### config.mk
export PLATFORM = ihp-sg13g2
export DESIGN_NAME = hms_clock_set_flat
export DESIGN_NICKNAME = d
export VERILOG_FILES = /design/src/rtl/hms_clock_set_if.sv /design/src/rtl/hms_clock_set.sv /design/src/flat_wrapper.sv
export SDC_FILE = /design/constraint.sdc
export NUM_CORES = 1
export LEC_CHECK = 0
export BUFFER_PORTS_ARGS = -buffer_cell sg13g2_buf_2
export CORE_MARGIN = 20
export CORE_UTILIZATION = 51
export DETAILED_ROUTE_END_ITERATION = 7
export GPL_TIMING_DRIVEN = 0
export HOLD_SLACK_MARGIN = 0.06
export PLACE_DENSITY = 0.79
export SKIP_CTS_REPAIR_TIMING = 1
export SYNTH_ARGS = -nofsm -noshare
export SYNTH_HDL_FRONTEND = slang
export SYNTH_SLANG_ARGS = --single-unit
### constraint.sdc
create_clock -name clk_1H -period 1.1 [get_ports clk_1H]
set_input_delay 0.055 -clock clk_1H [delete_from_list [all_inputs] [get_ports clk_1H]]
set_output_delay 0.055 -clock clk_1H [all_outputs]
set_load 0.005 [all_outputs]
### src/rtl/hms_clock_set_if.sv
// rtl/hms_clock_set_if.sv - button/alarm inputs and time/status outputs of the hms clock
interface hms_clock_set_if #(
    parameter int CNT_W = 6
);
    logic             mode_pb;
    logic             incr_pb;
    logic             decr_pb;
    logic             alarm_en;
    logic [CNT_W-1:0] alarm_min;
    logic [CNT_W-1:0] alarm_hour;
    logic [CNT_W-1:0] sec_binary;
    logic [CNT_W-1:0] min_binary;
    logic [CNT_W-1:0] hour_binary;
    logic [1:0]       set_state;
    logic             alarm_out;
    logic             day_tick;

    modport master (
        output mode_pb, incr_pb, decr_pb, alarm_en, alarm_min, alarm_hour,
        input  sec_binary, min_binary, hour_binary, set_state, alarm_out, day_tick
    );

    modport slave (
        input  mode_pb, incr_pb, decr_pb, alarm_en, alarm_min, alarm_hour,
        output sec_binary, min_binary, hour_binary, set_state, alarm_out, day_tick
    );
endinterface

### src/rtl/hms_clock_set.sv
// rtl/hms_clock_set.sv - h:m:s time-of-day counter with set-mode FSM, daily alarm and day tick
module hms_clock_set #(
    parameter int SEC_MOD   = 60,
    parameter int MIN_MOD   = 60,
    parameter int HOUR_MOD  = 24,
    parameter int CNT_W     = 6,
    parameter int ALARM_LEN = 30
) (
    input logic          clk_1H,
    input logic          reset,
    hms_clock_set_if.slave bus
);
    localparam logic [1:0] ST_RUN      = 2'b00;
    localparam logic [1:0] ST_SET_MIN  = 2'b01;
    localparam logic [1:0] ST_SET_HOUR = 2'b10;

    localparam logic [CNT_W-1:0] SEC_LAST  = CNT_W'(SEC_MOD - 1);
    localparam logic [CNT_W-1:0] MIN_LAST  = CNT_W'(MIN_MOD - 1);
    localparam logic [CNT_W-1:0] HOUR_LAST = CNT_W'(HOUR_MOD - 1);

    localparam int AW = (ALARM_LEN > 1) ? $clog2(ALARM_LEN) : 1;
    localparam logic [AW-1:0] ALARM_LOAD = AW'(ALARM_LEN - 1);

    logic [CNT_W-1:0] sec_q, min_q, hour_q;
    logic [1:0]       state_q;
    logic             mode_pb_q;
    logic             day_q;
    logic             alarm_q;
    logic [AW-1:0]    alarm_cnt_q;

    logic mode_rise, adj_up, adj_dn;
    logic sec_wrap, min_wrap, hour_wrap;
    logic alarm_clear, alarm_match;

    assign mode_rise = bus.mode_pb & ~mode_pb_q;
    // Both buttons together cancel out rather than picking a winner.
    assign adj_up    = bus.incr_pb & ~bus.decr_pb;
    assign adj_dn    = bus.decr_pb & ~bus.incr_pb;
    assign sec_wrap  = (sec_q == SEC_LAST);
    assign min_wrap  = (min_q == MIN_LAST);
    assign hour_wrap = (hour_q == HOUR_LAST);

    assign alarm_clear = ~bus.alarm_en | bus.incr_pb | bus.decr_pb | bus.mode_pb;
    assign alarm_match = bus.alarm_en && (state_q == ST_RUN) &&
                         (hour_q == bus.alarm_hour) && (min_q == bus.alarm_min) &&
                         (sec_q == '0);

    function automatic logic [CNT_W-1:0] step_field(input logic [CNT_W-1:0] v,
                                                    input logic [CNT_W-1:0] last,
                                                    input logic             up);
        if (up)
            return (v == last) ? '0 : v + CNT_W'(1);
        else
            return (v == '0) ? last : v - CNT_W'(1);
    endfunction

    always_ff @(posedge clk_1H or posedge reset) begin
        if (reset) begin
            sec_q     <= '0;
            min_q     <= '0;
            hour_q    <= '0;
            state_q   <= ST_RUN;
            mode_pb_q <= 1'b0;
            day_q     <= 1'b0;
        end else begin
            mode_pb_q <= bus.mode_pb;
            day_q     <= 1'b0;
            // A mode edge only moves the FSM; no field moves on that edge.
            if (mode_rise) begin
                case (state_q)
                    ST_RUN: begin
                        state_q <= ST_SET_MIN;
                        sec_q   <= '0;
                    end
                    ST_SET_MIN: state_q <= ST_SET_HOUR;
                    default:    state_q <= ST_RUN;
                endcase
            end else begin
                case (state_q)
                    ST_RUN: begin
                        sec_q <= sec_wrap ? '0 : sec_q + CNT_W'(1);
                        if (sec_wrap) begin
                            min_q <= min_wrap ? '0 : min_q + CNT_W'(1);
                            if (min_wrap) begin
                                hour_q <= hour_wrap ? '0 : hour_q + CNT_W'(1);
                                day_q  <= hour_wrap;
                            end
                        end
                    end
                    ST_SET_MIN: begin
                        if (adj_up | adj_dn)
                            min_q <= step_field(min_q, MIN_LAST, adj_up);
                    end
                    ST_SET_HOUR: begin
                        if (adj_up | adj_dn)
                            hour_q <= step_field(hour_q, HOUR_LAST, adj_up);
                    end
                    default: state_q <= ST_RUN;
                endcase
            end
        end
    end

    // Counter loads LEN-1 and the output drops one edge after it hits zero.
    always_ff @(posedge clk_1H or posedge reset) begin
        if (reset) begin
            alarm_q     <= 1'b0;
            alarm_cnt_q <= '0;
        end else if (alarm_clear) begin
            alarm_q     <= 1'b0;
            alarm_cnt_q <= '0;
        end else if (alarm_match) begin
            alarm_q     <= 1'b1;
            alarm_cnt_q <= ALARM_LOAD;
        end else if (alarm_q) begin
            if (alarm_cnt_q == '0)
                alarm_q <= 1'b0;
            else
                alarm_cnt_q <= alarm_cnt_q - AW'(1);
        end
    end

    assign bus.sec_binary  = sec_q;
    assign bus.min_binary  = min_q;
    assign bus.hour_binary = hour_q;
    assign bus.set_state   = state_q;
    assign bus.alarm_out   = alarm_q;
    assign bus.day_tick    = day_q;
endmodule
### src/flat_wrapper.sv
// flat-port wrapper written by rule: the top's interface ports become plain ports
module hms_clock_set_flat 
#(
    parameter int SEC_MOD   = 60,
    parameter int MIN_MOD   = 60,
    parameter int HOUR_MOD  = 24,
    parameter int CNT_W     = 6,
    parameter int ALARM_LEN = 30
)
  (clk_1H, reset, bus_mode_pb, bus_incr_pb, bus_decr_pb, bus_alarm_en, bus_alarm_min, bus_alarm_hour, bus_sec_binary, bus_min_binary, bus_hour_binary, bus_set_state, bus_alarm_out, bus_day_tick);
  hms_clock_set_if #(.CNT_W(CNT_W)) bus_i ();
  input logic clk_1H;
  input logic reset;
  input wire logic [$bits(bus_i.mode_pb)-1:0] bus_mode_pb;
  input wire logic [$bits(bus_i.incr_pb)-1:0] bus_incr_pb;
  input wire logic [$bits(bus_i.decr_pb)-1:0] bus_decr_pb;
  input wire logic [$bits(bus_i.alarm_en)-1:0] bus_alarm_en;
  input wire logic [$bits(bus_i.alarm_min)-1:0] bus_alarm_min;
  input wire logic [$bits(bus_i.alarm_hour)-1:0] bus_alarm_hour;
  output wire logic [$bits(bus_i.sec_binary)-1:0] bus_sec_binary;
  output wire logic [$bits(bus_i.min_binary)-1:0] bus_min_binary;
  output wire logic [$bits(bus_i.hour_binary)-1:0] bus_hour_binary;
  output wire logic [$bits(bus_i.set_state)-1:0] bus_set_state;
  output wire logic [$bits(bus_i.alarm_out)-1:0] bus_alarm_out;
  output wire logic [$bits(bus_i.day_tick)-1:0] bus_day_tick;
  assign bus_i.mode_pb = bus_mode_pb;
  assign bus_i.incr_pb = bus_incr_pb;
  assign bus_i.decr_pb = bus_decr_pb;
  assign bus_i.alarm_en = bus_alarm_en;
  assign bus_i.alarm_min = bus_alarm_min;
  assign bus_i.alarm_hour = bus_alarm_hour;
  assign bus_sec_binary = bus_i.sec_binary;
  assign bus_min_binary = bus_i.min_binary;
  assign bus_hour_binary = bus_i.hour_binary;
  assign bus_set_state = bus_i.set_state;
  assign bus_alarm_out = bus_i.alarm_out;
  assign bus_day_tick = bus_i.day_tick;
  hms_clock_set #(.SEC_MOD(SEC_MOD), .MIN_MOD(MIN_MOD), .HOUR_MOD(HOUR_MOD), .CNT_W(CNT_W), .ALARM_LEN(ALARM_LEN)) u_core (.clk_1H(clk_1H), .reset(reset), .bus(bus_i));
endmodule
==> run metrics, run 1 <==
Core Util, Final 0.715; Slew Viols, Final 0; Finished Cell Area ~4400 sq um; initial drt markers 170; placed cell areas 3790 sq um; register bit total from synthesis 28; wire length of the first global-routing pass 10.2 mm; DRC violation count after routing 0; top cells by area, synth dfrbpq_1 (41%), xnor2_1 (7.4%), nor2_1 (5.2%); GPL Wtd Cong roughly 0.53; via count 1894; most common cell in the synthesized netlist dfrbpq_1; Setup crit end u_core.bus.hour_binary[4]; CTS sink cnt 28; ys flop type dfrbpq_1; TritonCTS clock tree done; Reg-to-Reg Start u_core.bus.min_binary[3]; Synth top cells by count dfrbpq_1 (28), nor2_1 (24), o21ai_1 (18); clock share of power 0.098; CP delay by family, top simple AND/OR/NAND/NOR gates; CP bufs+invs 3; Root Buffer Master buf_4; crit share post-route 1.14; Reg power frac 0.450; Cell Rows 20; Netlist cell types 32; Post-Syn Area 3330 sq um; critical path fanouts, max 8; Boundary Pins 40; Post-Route WL 7.34 mm; pwr/cell area 1030 nW/um^2; min cycle time layout 1.26 ns; Setup crit end kind register; Critical Path RT between 1 and 1.5 ns; beginning of the critical path u_core.bus.min_binary[3]; sw frac 0.312; DR pass1 iterations 4; Slowest cell on crit path dfrbpq_2; DRT Metal2 WL 3.82 mm; outcome finished with violations; max frequency 0.796 GHz; area leader, netlist dfrbpq_1; CP Depth 8; Comb pwr share 0.452; Min-Delay Path Class input port to register; Well Taps 0; Layout Skew 0.00963 ns; Final nets 328; Synth Net Count 243; Int Pwr 3080 uW; pin count of the biggest net entering global routing 9; Yosys top cell area share 0.412; Max Buffers Root-to-Sink 2; Critical Path AT 1.35 ns; Die H 121 microns; Cell Chain, Critical Path buf_8 -> and4_2 -> nand4_1 -> o21ai_1 -> buf_2 -> buf_1 -> and4_1 -> a21oi_1; n_diodes 0; Layout area overhead 30.8%; vias per inst 6.09; DPL Wire Length 5.08 mm; slowest cell delay on critical path roughly 0.21 ns; register area share after synthesis 0.412; Setup-failing EPs final 17; static leakage between 0.1 and 0.15 uW; average wire per standard cell 23.6 microns; Syn Inst Count 225; final hold violation count 0; initial core utilization 0.546; PnR worst setup slack -0.156 ns; H-Tree Depth 2; reg2reg path depth 8; gr ovfl total 0; r2r endpoint u_core.bus.hour_binary[4]; Metal4 wire len 330 microns; Core ar. 6100 sq um; max_cap viols 0; Num CTS Buffers 5; startpoint class of the critical path register; fillers 300; worst skew pair latency approximately 0.21 ns; clk slew on worst S/H paths around 0.060 ns; VDD IR max 17700 uV; Psw 1400 uW; Synthesis Warnings 1; IO Port Bufs 39; die width 121 microns; Least-Margin Pin Slew 0.359 ns; Crit Path Class register to register; number of global-route vias before repair 1686; violated checks setup timing; Metal3 Routed Length 3.18 mm; layout cell share with drive strength beyond 1 0.277; Synth Area per Inst 14.8 sq um; RSZ-0062 raised after global routing true; die area 14600 sq um; max-fanout violation count 0; R2R Setup Slk -0.16 ns; pre-CTS setup slack -0.388 ns; relative slew slack 0.857; ANT nets after route 0; initial antenna violation count 0; overall routing resource usage 0.0626
==> worst min-delay path: cells and delay by family <==
kind	cells	cell delay, ns
AO/OA/AOI/OAI	1	0.05
buffers and inverters	1	0.07
AND/OR/NAND/NOR	2	0.20
==> area by class of cell <==
| class | count | area [sq um] | share of cell area |
|---|---|---|---|
| sequential | 28 | 1390 | 0.320 |
| inverter | 13 | 70.8 | 0.0162 |
| multi-input combinational | 175 | 1880 | 0.430 |
| buffer | 7 | 74.4 | 0.0171 |
| timing repair buffer | 80 | 849 | 0.195 |
| clock buffer | 8 | 94.3 | 0.0216 |
==> logic make-up (layout without fill, tap and decap cells) <==
group,Yosys count,in the layout,share of synthesized area
xor+xnor,26,26,0.113
buf+inv,22,108,0.0436
simple gates,99,99,0.276
compound gates,48,48,0.144
flops,28,28,0.412
mux,2,2,0.0114
==> worst min path at each step <==
stage                     slack, ns         from                      end  cells past startpoint
after floorplan                0.09  bus_mode_pb         u_core.mode_pb_q                      0
after global placement         0.16  bus_mode_pb         u_core.mode_pb_q                      1
after detailed placement       0.16  bus_mode_pb         u_core.mode_pb_q                      1
after CTS                     -0.06  bus_mode_pb         u_core.mode_pb_q                      1
after global routing           0.20  bus_mode_pb     u_core.bus.alarm_out                      4
final                          0.19  bus_mode_pb  u_core.bus.set_state[1]                      4
==> stage by stage <==
step / total power (uW) / std cells / hold slack, ns / setup TNS (ns)
3_5_place_dp: 3460 / 277 / 0.165 / -5.16
2_1_floorplan: 2930 / 225 / 0.0872 / -0.230
5_1_grt: 4710 / 311 / 0.202 / -2.89
6_report: 4480 / 311 / 0.193 / -2.02
3_3_place_gp: 3380 / 264 / 0.160 / -2.75
4_1_cts: 3890 / 285 / -0.0568 / -5.49
==> per-layer routing <==
metal | part of all wire | GRT usage | up-vias
Metal2 | 0.52 | 0.151 | 848
Metal5 | 0 | 0 | -
Metal4 | 0.045 | 0 | 0
Metal1 | - | - | 974
Metal3 | 0.43 | 0.105 | 72
==> registers in the layout (all words and copies together) (netlist names) <==
| signal | count |
|---|---|
| u_core.alarm_cnt_q | 5 |
| u_core.bus.alarm_out | 1 |
| u_core.bus.day_tick | 1 |
| u_core.bus.hour_binary | 6 |
| u_core.bus.min_binary | 6 |
| u_core.bus.sec_binary | 6 |
| u_core.bus.set_state | 2 |
| u_core.mode_pb_q | 1 |
==> power by group through the flow <==
stage	Combinational (uW)	Sequential (uW)	Clock (uW)
after global placement	1370	2010	0
after floorplan	961	1970	0
after CTS	1470	1980	446
final	2030	2020	440
after global routing	2180	2040	493
after detailed placement	1460	2000	0
==> cells in the final DEF, fill, tap and decap left out, types with 3 or more instances in the layout <==
cell type,instances
nand3_1,7
nor2_1,20
and4_1,3
xnor2_1,17
nor4_1,3
nand2b_1,9
nor3_1,8
xor2_1,9
a21o_1,6
inv_1,13
dfrbpq_2,12
a22oi_1,4
nor2b_2,4
buf_8,4
buf_4,9
nand2_1,9
buf_2,41
nand4_1,10
o21ai_1,18
buf_16,3
and2_1,3
a21oi_1,17
dfrbpq_1,16
or2_1,4
nor2_2,4
buf_1,37
(Power assumes the default switching activity.)
==> run 2, diff against run 1 <==
Settings changed: BUFFER_PORTS_ARGS -buffer_cell sg13g2_buf_2 to unset, CORE_UTILIZATION 51 to 57, DONT_BUFFER_PORTS set to 1.
==> run 2 against run 1 <==
The flow still finishes with violations (setup timing). Die area shrank 7.1%. First-iteration DRC count shrank 9.4%. Sequential share of layout area grew 3.3 points. Clock-buffer cell count is the same. Non-clock buffer count shrank 46. Wire length shrank 7.4%. Critical path type unchanged. Critical endpoint is now u_core.bus.hour_binary[3]. Largest cell class unchanged.
==> run metrics, run 2 (synthesis gave the netlist of run 1 again) <==
Cell Chain, Critical Path and4_2 -> nand4_1 -> o21ai_1 -> buf_2 -> nand3_1 -> mux2_1; Min-Delay Path Class input port to register; PnR worst setup slack -0.187 ns (-0.0313 ns); Cell Rows 19 (-5.0%); gr ovfl total 0 (unchanged); outcome finished with violations; max-fanout violation count 0 (unchanged); Reg-to-Reg Start u_core.bus.min_binary[3]; Max Buffers Root-to-Sink 2 (unchanged); beginning of the critical path u_core.bus.min_binary[3]; Final nets 282 (-14%); crit share post-route 1.17 (+0.0284); reg2reg path depth 6 (-2); CP delay by family, top simple AND/OR/NAND/NOR gates; CP bufs+invs 1 (-2); r2r endpoint u_core.bus.hour_binary[3]; min cycle time layout 1.29 ns (+0.0313 ns); Core ar. 5450 sq um (-11%); Metal3 Routed Length 2.89 mm (-9.3%); initial core utilization 0.612 (+0.0652); Critical Path AT 1.37 ns (+0.02 ns); DRC violation count after routing 0 (unchanged); pwr/cell area 1050 nW/um^2 (+2.3%); VDD IR max 7670 uV (-57%); ANT nets after route 0 (unchanged); initial antenna violation count 0 (unchanged); static leakage 0.118 uW (-13%); max_cap viols 0 (unchanged); number of global-route vias before repair 1519 (-9.9%); Layout Skew 0.00358 ns (-0.00605 ns); DPL Wire Length 4.85 mm (-4.4%); relative slew slack 0.872 (+0.0157); Hold Crit Depth 3 (-1); CTS sink cnt 28 (unchanged); wire length of the first global-routing pass 9.88 mm (-3.0%); die width 116 microns (-3.6%); clk slew on worst S/H paths 0.05 ns (about the same); Critical Path RT 1.18 ns (about the same); vias per inst 6.33 (+3.9%); H-Tree Depth 2 (unchanged); final hold violation count 0 (unchanged); Metal4 wire len 256 microns (-22%); Post-Route WL 6.79 mm (-7.4%); die area 13600 sq um (-7.1%); Core Util, Final 0.726 (+0.0106); Finished Cell Area 3950 sq um (-9.3%); Setup crit end kind register; layout cell share with drive strength beyond 1 0.189 (-0.0878); TritonCTS clock tree done; Well Taps 0 (unchanged); Hold Path Origin bus_mode_pb; Die H 116 microns (-3.6%); initial drt markers 154 (-9.4%); Root Buffer Master buf_4; most common cell after layout, fill and taps aside buf_1; RSZ-0062 raised after global routing true; average wire per standard cell 25.6 microns (+8.6%); Max Used Layer Metal5; DR pass1 iterations 4 (unchanged); DRT Metal2 WL 3.64 mm (-4.7%); R2R Setup Slk -0.19 ns (-0.03 ns); n_diodes 0 (unchanged); violated checks setup timing; worst skew pair latency 0.19 ns (-0.02 ns); critical path fanouts, max 7 (-1); max frequency 0.777 GHz (-2.4%); GPL Wtd Cong 0.543 (+2.3%); Crit Path Class register to register; hold path endpoint u_core.bus.set_state[1]; Layout area overhead 18.6%; via count 1677 (-11%); startpoint class of the critical path register; Slew Viols, Final 0 (unchanged); commonest non-fill, non-tap cells in the layout buf_1 (30), nor2_1 (21), o21ai_1 (18), xnor2_1 (17), dfrbpq_1 (16); Setup-failing EPs final 17 (unchanged); placed cell areas 3430 sq um (-9.5%); slowest cell delay on critical path 0.26 ns (+0.05 ns); pin count of the biggest net entering global routing 10 (+1); Slowest cell on crit path dfrbpq_2; Least-Margin Pin Slew 0.320 ns (-0.0395 ns); overall routing resource usage 0.0637 (+0.00114); Num CTS Buffers 5 (unchanged); IO Port Bufs 0 (-100%); Boundary Pins 40 (unchanged)
## run 2: changes by cell type in the layout (fill, tap and decap cells not counted), sizes merged
cell / change
buf: -46
## run 2: cell type report
| type | instances | area, sq um |
|---|---|---|
| buffer | 8 | 122 |
| inverter | 13 | 70.8 |
| timing repair buffer | 33 | 372 |
| clock buffer | 8 | 94.3 |
| sequential | 28 | 1390 |
| fill | 254 | 1500 |
| multi-input combinational | 175 | 1900 |
## run 2: layer usage
metal / GRT usage / vias to the layer above
Metal1: - / 890
Metal2: 0.163 / 739
Metal3: 0.0999 / 46
Metal4: 0 / 2
Metal5: 0 / -
## run 2: worst reg2reg max path: stages, from the launching register on
cell and delay [ns]:
dfrbpq_2 0.26, and4_2 0.24, nand4_1 0.15, o21ai_1 0.14, buf_2 0.15, nand3_1 0.10
mux2_1 0.15
## run 2: stage by stage
| stage | setup slack, ns | TNS (ns) | hold WS [ns] | power [uW] | cells |
|---|---|---|---|---|---|
| 6_report | -0.187 | -1.19 | 0.155 | 4160 | 265 |
| 5_1_grt | -0.266 | -2.34 | 0.160 | 4400 | 265 |
| 4_1_cts | -0.471 | -6.28 | -0.118 | 3670 | 245 |
| 3_5_place_dp | -0.462 | -5.82 | 0.0880 | 3270 | 237 |
| 3_3_place_gp | -0.292 | -3.26 | 0.0880 | 3190 | 225 |
| 2_1_floorplan | -0.0893 | -0.230 | 0.0872 | 2930 | 225 |
## run 2: how the worst max path moves through the flow
| stage | endpoint | slack, ns | depth (start not counted) |
|---|---|---|---|
| 2_1_floorplan | u_core.bus.hour_binary[3] | -0.09 | 5 |
| 3_3_place_gp | u_core.bus.hour_binary[3] | -0.29 | 5 |
| 3_5_place_dp | u_core.bus.hour_binary[3] | -0.46 | 7 |
| 4_1_cts | u_core.bus.hour_binary[3] | -0.47 | 7 |
| 5_1_grt | u_core.bus.hour_binary[0] | -0.27 | 7 |
| 6_report | u_core.bus.hour_binary[3] | -0.19 | 6 |
## run 2: power by group
group          internal [uW]  switching (uW)
Clock                    199             212
Sequential              1780             316
Combinational            890             759
==> run 3, diff against run 2 <==
Settings changed: RECOVER_POWER set to 100.
==> run 3 against run 2 <==
The run still ends with setup timing unresolved. Clock power hardly changed. Clock-buffer cell count stayed put. Core utilization hardly changed. Non-clock buffer count stayed put. Combinational power hardly changed. Wire length hardly changed. Register-to-register slack hardly changed. Power hardly changed. Sequential share of layout area hardly changed. Hold slack stayed put. Cell area hardly changed.
==> run metrics, run 3 (synthesis gave the netlist of run 1 again) <==
layout cell share with drive strength beyond 1 0.185 (-0.00377); clk slew on worst S/H paths 0.05 ns (about the same); initial drt markers 154 (unchanged); CP delay by family, top simple AND/OR/NAND/NOR gates; number of global-route vias before repair 1519 (unchanged); Well Taps 0 (unchanged); max-fanout violation count 0 (unchanged); via count 1678 (+0.060%); CP bufs+invs 1 (unchanged); Comb pwr share 0.397 (about the same); wire length of the first global-routing pass 9.88 mm (unchanged); commonest non-fill, non-tap cells in the layout buf_1 (30), nor2_1 (21), o21ai_1 (18), xnor2_1 (17), dfrbpq_1 (17); ANT nets after route 0 (unchanged); DPL Wire Length 4.85 mm (unchanged); Setup-failing EPs final 17 (unchanged); outcome finished with violations; Die H 116 microns (unchanged); Least-Margin Pin Slew 0.320 ns (unchanged); Layout area overhead 18.6% (about the same); Psw 1290 uW (about the same); initial core utilization 0.612 (unchanged); Post-Route WL 6.79 mm (about the same); TritonCTS clock tree done; Crit Path Class register to register; Root Buffer Master buf_4; placed cell areas 3430 sq um (unchanged); max_cap viols 0 (unchanged); die area 13600 sq um (unchanged); startpoint class of the critical path register; slowest cell delay on critical path 0.26 ns (about the same); crit share post-route 1.17 (about the same); Min-Delay Path Class input port to register; Reg power frac 0.504 (about the same); hold_ws 0.155 ns (unchanged); min cycle time layout 1.29 ns (-0.0000410 ns); gr ovfl total 0 (unchanged); Boundary Pins 40 (unchanged); pin count of the biggest net entering global routing 10 (unchanged); Final nets 282 (unchanged); GPL Wtd Cong 0.543 (unchanged); n_diodes 0 (unchanged); die width 116 microns (unchanged); Int Pwr 2870 uW (-0.12%); final hold violation count 0 (unchanged); CTS sink cnt 28 (unchanged); R2R Setup Slk -0.19 ns (about the same); DRC violation count after routing 0 (unchanged); violated checks setup timing; worst skew pair latency 0.19 ns (about the same); Setup crit end kind register; Layout Skew 0.00358 ns (+0.0000000200 ns); Num CTS Buffers 5 (unchanged); PnR worst setup slack -0.187 ns (+0.0000410 ns); most common cell after layout, fill and taps aside buf_1; overall routing resource usage 0.0637 (unchanged); Cell Rows 19 (unchanged); Core Util, Final 0.725 (about the same); static leakage 0.118 uW (about the same); post-route setup TNS -1.30 ns (-0.110 ns); VDD IR max 7630 uV (-0.45%); vias per inst 6.33 (about the same); Max Buffers Root-to-Sink 2 (unchanged); Slowest cell on crit path dfrbpq_2; sw frac 0.310 (about the same); max frequency 0.777 GHz (about the same); critical path fanouts, max 7 (unchanged); Slew Viols, Final 0 (unchanged); relative slew slack 0.872 (unchanged); Cell Chain, Critical Path and4_2 -> nand4_1 -> o21ai_1 -> buf_2 -> nand3_1 -> mux2_1; RSZ-0062 raised after global routing true; clock share of power 0.099 (about the same); pre-CTS setup slack -0.462 ns (unchanged); DR pass1 iterations 4 (unchanged); Critical Path RT 1.18 ns (about the same); IO Port Bufs 0 (unchanged); average wire per standard cell 25.6 microns (about the same); Core ar. 5450 sq um (unchanged); pwr/cell area 1050 nW/um^2 (about the same); Critical Path AT 1.37 ns (about the same); initial antenna violation count 0 (unchanged); H-Tree Depth 2 (unchanged); Finished Cell Area 3950 sq um (about the same)
## run 3: worst reg2reg max path, stage by stage (launching register included)
cell and delay (ns):
dfrbpq_2 0.26, and4_2 0.24, nand4_1 0.15, o21ai_1 0.14
buf_2 0.15, nand3_1 0.10, mux2_1 0.15
## run 3: power groups by stage
stage,registers (uW),logic [uW],clock network [uW]
after CTS,2060,1190,417
after global placement,2080,1120,0
final,2100,1650,411
after global routing,2140,1790,460
after detailed placement,2080,1190,0
after floorplan,1970,961,0
## run 3: layout make-up
cell class,instances,area [sq um]
plain buffers,8,122
clock buffers,8,94.3
fillers,255,1500
inverters,13,70.8
multi-input cells,175,1900
flip-flops and latches,28,1390
repair buffers,33,372
## run 3: per-layer routing
layer	global-route usage	wire length, microns	vias up
Metal5	0	2	-
Metal2	0.163	3640	740
Metal1	-	-	890
Metal3	0.0999	2890	46
Metal4	0	256	2
## run 3: path summary, 6_finish.rpt
| kind | start | to | cells after the start |
|---|---|---|---|
| min in group asynchronous | reset | u_core.bus.min_binary[2] | 2 |
| worst max register to register | u_core.bus.min_binary[3] | u_core.bus.hour_binary[3] | 6 |
| max in group asynchronous | reset | u_core.bus.set_state[1] | 3 |
| worst max-delay path | u_core.bus.min_binary[3] | u_core.bus.hour_binary[3] | 6 |
| worst min register to register | u_core.bus.hour_binary[1] | u_core.bus.hour_binary[1] | 1 |
| worst min-delay path | bus_mode_pb | u_core.bus.set_state[1] | 3 |
## run 3: stage by stage
| step | instances | power, uW |
|---|---|---|
| 6_report | 265 | 4150 |
| 5_1_grt | 265 | 4390 |
| 4_1_cts | 245 | 3670 |
| 3_5_place_dp | 237 | 3270 |
| 3_3_place_gp | 225 | 3190 |
| 2_1_floorplan | 225 | 2930 |
